[src/rtl/rsp_split.sv]
// Response splitter: routes one merged response stream into per-stream
// single-entry slots, one registered slot per destination stream.
//
// Ports:
//   clk, reset      clock, asynchronous active-high reset
//   i_v/i_r         merged response handshake
//   i_clid, i_d     destination stream id and payload
//   o_clrsp_v/_r    per-stream response handshake (one bit per stream)
//   o_clrsp_d       per-stream payloads, stream k at [k*WIDTH +: WIDTH]
//   o_occ           registered count of occupied slots
module rsp_split #(
    parameter int STREAMS = 16,
    parameter int IDW     = 4,
    parameter int WIDTH   = 64
) (
    input  logic                     clk,
    input  logic                     reset,
    input  logic                     i_v,
    output logic                     i_r,
    input  logic [IDW-1:0]           i_clid,
    input  logic [WIDTH-1:0]         i_d,
    output logic [STREAMS-1:0]       o_clrsp_v,
    input  logic [STREAMS-1:0]       o_clrsp_r,
    output logic [STREAMS*WIDTH-1:0] o_clrsp_d,
    output logic [IDW:0]             o_occ
);

    logic [STREAMS-1:0] slot_v;
    logic [STREAMS-1:0] slot_v_nxt;
    logic [STREAMS-1:0] load;
    logic [STREAMS-1:0] drain;
    logic [WIDTH-1:0]   slot_d [STREAMS];
    logic [IDW:0]       occ_nxt;

    // A full slot still accepts when its stream drains on the same edge,
    // so a stream can sustain one response per cycle.
    always_comb begin
        i_r = ~slot_v[i_clid] | o_clrsp_r[i_clid];
    end

    always_comb begin
        load = '0;
        if (i_v && i_r) begin
            load[i_clid] = 1'b1;
        end
    end

    // Drain first, then load: a simultaneous load keeps the slot valid.
    always_comb begin
        drain      = slot_v & o_clrsp_r;
        slot_v_nxt = (slot_v & ~drain) | load;
    end

    always_comb begin
        occ_nxt = '0;
        for (int k = 0; k < STREAMS; k++) begin
            occ_nxt = occ_nxt + {{IDW{1'b0}}, slot_v_nxt[k]};
        end
    end

    always_ff @(posedge clk or posedge reset) begin
        if (reset) begin
            slot_v <= '0;
            o_occ  <= '0;
            for (int k = 0; k < STREAMS; k++) begin
                slot_d[k] <= '0;
            end
        end else begin
            slot_v <= slot_v_nxt;
            o_occ  <= occ_nxt;
            for (int k = 0; k < STREAMS; k++) begin
                if (load[k]) begin
                    slot_d[k] <= i_d;
                end
            end
        end
    end

    assign o_clrsp_v = slot_v;

    for (genvar g = 0; g < STREAMS; g++) begin : g_out
        assign o_clrsp_d[g*WIDTH +: WIDTH] = slot_d[g];
    end

endmodule

[config.mk]
export PLATFORM = asap7
export DESIGN_NAME = rsp_split
export DESIGN_NICKNAME = d
export VERILOG_FILES = /design/src/rtl/rsp_split.sv
export SDC_FILE = /design/constraint.sdc
export NUM_CORES = 2
export LEC_CHECK = 0
export BUFFER_PORTS_ARGS = -buffer_cell BUFx2_ASAP7_75t_R
export CORE_ASPECT_RATIO = 0.5
export CORE_MARGIN = 1
export CORE_UTILIZATION = 57
export CORNER = WC
export CTS_CLUSTER_DIAMETER = 40
export DETAILED_ROUTE_END_ITERATION = 6
export GPL_TIMING_DRIVEN = 0
export PLACE_DENSITY_LB_ADDON = 0.1
export SKIP_CTS_REPAIR_TIMING = 1
export SLEW_MARGIN = 30
export SYNTH_ARGS = -nofsm -noshare
export SYNTH_HDL_FRONTEND = slang
export SYNTH_SLANG_ARGS = --single-unit
export TNS_END_PERCENT = 20
[constraint.sdc]
# times in ps, capacitances in fF
create_clock -name clk -period 18050 [get_ports clk]
set_input_delay 2707.5 -clock clk [delete_from_list [all_inputs] [get_ports clk]]
set_output_delay 2707.5 -clock clk [all_outputs]
set_load 2 [all_outputs]
==> flow_summary.ini <==
[run_status]
outcome = complete, no violations

[critical_path]
ff2ff_setup_slack_ps = 16881
cp.arrival_ps = 3032
r2r_cells = 20
worstReg2RegStart = o_clrsp_v[2]
crit_path_start_kind = input pin
worstSetupPathType = in2out
path_cells = BUFx2, BUFx2, OA211x2, OR4x1, AND4x2, NAND2x1, BUFx2
crit_path_frequent_cell = BUFx2
critical_path_required_ps = 15343
cp-end-kind = output pin
slowest_stage = OA211x2
slowest_delay_ps = 67
r2r-end = o_occ[4]
cp_max_fo = 10
crit_start = i_clid[0]

[yosys]
synthArstFlopShare_pct = 100.0
synth_xor_area_share_pct = 0.1623
synthSimpleGateAreaFrac_pct = 13.77
syn_area_per_cell_um2 = 0.1499
synth-main-ff-cell = DFFASRHQNx1
ys_seq_area_share_pct = 57.26
yosysWarnings = 1
yosysUniqueCellTypes = 29
synth_top_cell_by_area = DFFASRHQNx1
synthTopCellsByArea = DFFASRHQNx1, OA21x2, NAND2x1, INVx1, BUFx12f
synth_adder_area_share_pct = 0.2950
syn_area_um2 = 691.9
ys_ff_latch = 1045
synth_cells = 4617
synth_top_area_share_pct = 57.26
synth_compound_area_share_pct = 16.29
synth_comb_area_leader = compound AO/OA/AOI/OAI gates

[floorplan]
fp-row-count = 90
die-area_um2 = 1366
core_area_um2 = 1195
io_pins = 1133
start_util_pct = 57.88
die_h_um = 26.64
die_w_um = 51.27

[global_routing]
grt_pass1_vias = 46620
grt_max_degree = 31
grt_pass1_wl_um = 30040
gr-total-overflow = 0
grt_util_all_layers_pct = 18.32

[cts]
cts_tree = built
numCtsBuffers = 50
clk_path_buf_depth = 3
cts.sinks = 1045
path_clk_slew_ps = 22
clock-root-buffer = BUFx16f
h-tree-depth = 2
clkLatencyLatePin_ps = 130

[route]
drt_iter0_markers = 1479
remaining_drc_errors = 0
vias = 53380
wl_um = 21550
firstDrtPassIters = 4
wire_per_inst_um = 3.013
ant_nets = 0
vias_per_cell = 7.465

[timing]
finalSetupTns_ps = 0
min_period_ps = 5740
slew_viol_final = 0
rsz0062_at_grt = false
finalClockSkew_ps = 17.79
slew_headroom_pct = 46.86
fin_crit_sh_pct = 31.80
fmax_mhz = 174.2
hold_viol = 0
setup_violations = 0
tightest_slew_ps = 170.1

[power]
p_int_w = 0.0001302
netSwitchingPower_w = 0.00006160
p_comb_share_pct = 35.6
cellLeakagePower_nw = 8588
power_density_nw_per_um2 = 231.0
clock_power_share_pct = 22.5
pwr-share-seq_pct = 41.9
ir_drop_mv = 0.1313
p_sw_share_pct = 30.75

[cells_and_area]
nNetsFinal = 6983
antenna_cells = 0
stdcell_area_um2 = 867.3
fillers = 5998
layout-drive-gt1-share_pct = 37.42
area_growth_pct = 25.35

[placement]
place.gp.congestion = 0.6243
hpwl_um = 16780
port_buffers = 1129
placed_area_um2 = 839.4

[min_path]
hp-class = reg2reg
min_path_cells = 1
holdPathEnd = o_clrsp_d[25]
worstHoldStart = o_clrsp_d[25]

[flow_run]
max_cap_violations = 0
==> layout by cell type (no fill, tap or decap), types with 8 or more instances in the layout <==
cell,count
FAx1,10
BUFx12f,74
DFFASRHQNx1,1045
BUFx10,8
BUFx24,48
BUFx6f,10
NOR2x1,69
OR3x1,132
INVx1,1075
BUFx2,1292
BUFx3,71
AO21x2,11
BUFx16f,31
NAND2x1,866
AOI22x1,65
OR4x1,8
BUFx8,13
BUFx4f,26
OAI21x1,9
OA21x2,963
OA211x2,16
TIEHIx1,1045
==> synthesized netlist by cell type (4+ instances only) <==
library cell,n
AO21x2,11
NAND2x1,866
OA21x2,963
AND2x2,4
BUFx4f,26
DFFASRHQNx1,1045
OAI21x1,9
AOI22x1,65
OA211x2,16
NOR2x1,69
BUFx3,71
XNOR2x2,4
OR4x1,8
AO21x1,4
BUFx2,152
BUFx12f,60
OR3x1,132
INVx1,1076
FAx1,10
BUFx6f,10
==> layer usage <==
metal	share of wire (%)	up-vias	track usage [%]	routed length, µm
M1	-	17280	-	-
M2	28	29430	38.63	6017
M3	51	5459	40.01	10960
M4	15	1204	5.609	3218
M5	6.2	12	5.796	1344
M6	0.014	2	0	3
M7	0	-	0	0
==> sequential cells by signal (all words and copies together) (netlist names) <==
name and count:
o_occ 5, o_clrsp_d 1024, o_clrsp_v 16
==> through the flow <==
stage          hold slack, ps  utilization (%)  worst slack, ps   power, W  cells
5_1_grt                 86.20            72.55            12303  0.0002046   7151
2_1_floorplan           80.14                -            10177  0.0001334   5661
4_1_cts                 83.67            72.55            12315  0.0001996   7151
6_report                83.88            72.55            12310  0.0002004   7151
3_3_place_gp            83.25            69.13             8779  0.0001602   7016
3_5_place_dp            83.45            70.22            12317  0.0001556   7060
==> worst max path at each step <==
stage	endpoint	cells after the start	slack (ps)
2_1_floorplan	o_clrsp_d[0]	1	10177
3_3_place_gp	o_clrsp_d[130]	2	8779
3_5_place_dp	i_r	7	12316
4_1_cts	i_r	7	12315
5_1_grt	i_r	7	12303
6_report	i_r	7	12310
==> area by class of cell <==
class                           instances  area (µm²)  share of cell area [%]
Buffer                                319       37.53                   4.327
Clock buffer                           84       27.10                   3.125
Clock inverter                          7      0.7873                 0.09078
Inverter                             1076       47.11                   5.432
Multi-Input combinational cell       2176       211.1                   24.34
Sequential cell                      1045       396.1                   45.68
Tap cell                              226       6.590                  0.7599
Tie cell                             1045       45.71                   5.270
Timing Repair Buffer                 1173       95.22                   10.98
==> critical path: cells and delay by family <==
kind,cells,cell delay (ps)
and+or+nand+nor,3,128
AOI/OAI and AO/OA,1,67
buffers and inverters,3,128
==> power groups by stage <==
stage	Sequential [W]	Clock, W	Combinational (W)
after global routing	0.0000846	0.0000463	0.0000737
after detailed placement	0.0000848	0	0.0000708
after global placement	0.0000909	0	0.0000693
final	0.0000839	0.0000450	0.0000714
after floorplan	0.0000881	0	0.0000453
after CTS	0.0000838	0.0000446	0.0000712
==> cell families after synthesis <==
group                    after synthesis
AND/OR/NAND/NOR                     1087
flip-flops                          1045
other                                  1
buffers and inverters               1395
adder cells (fa/ha/maj)               10
XOR/XNOR                               7
AO/OA/AOI/OAI                       1072
Power figures use the tool's default switching activity.
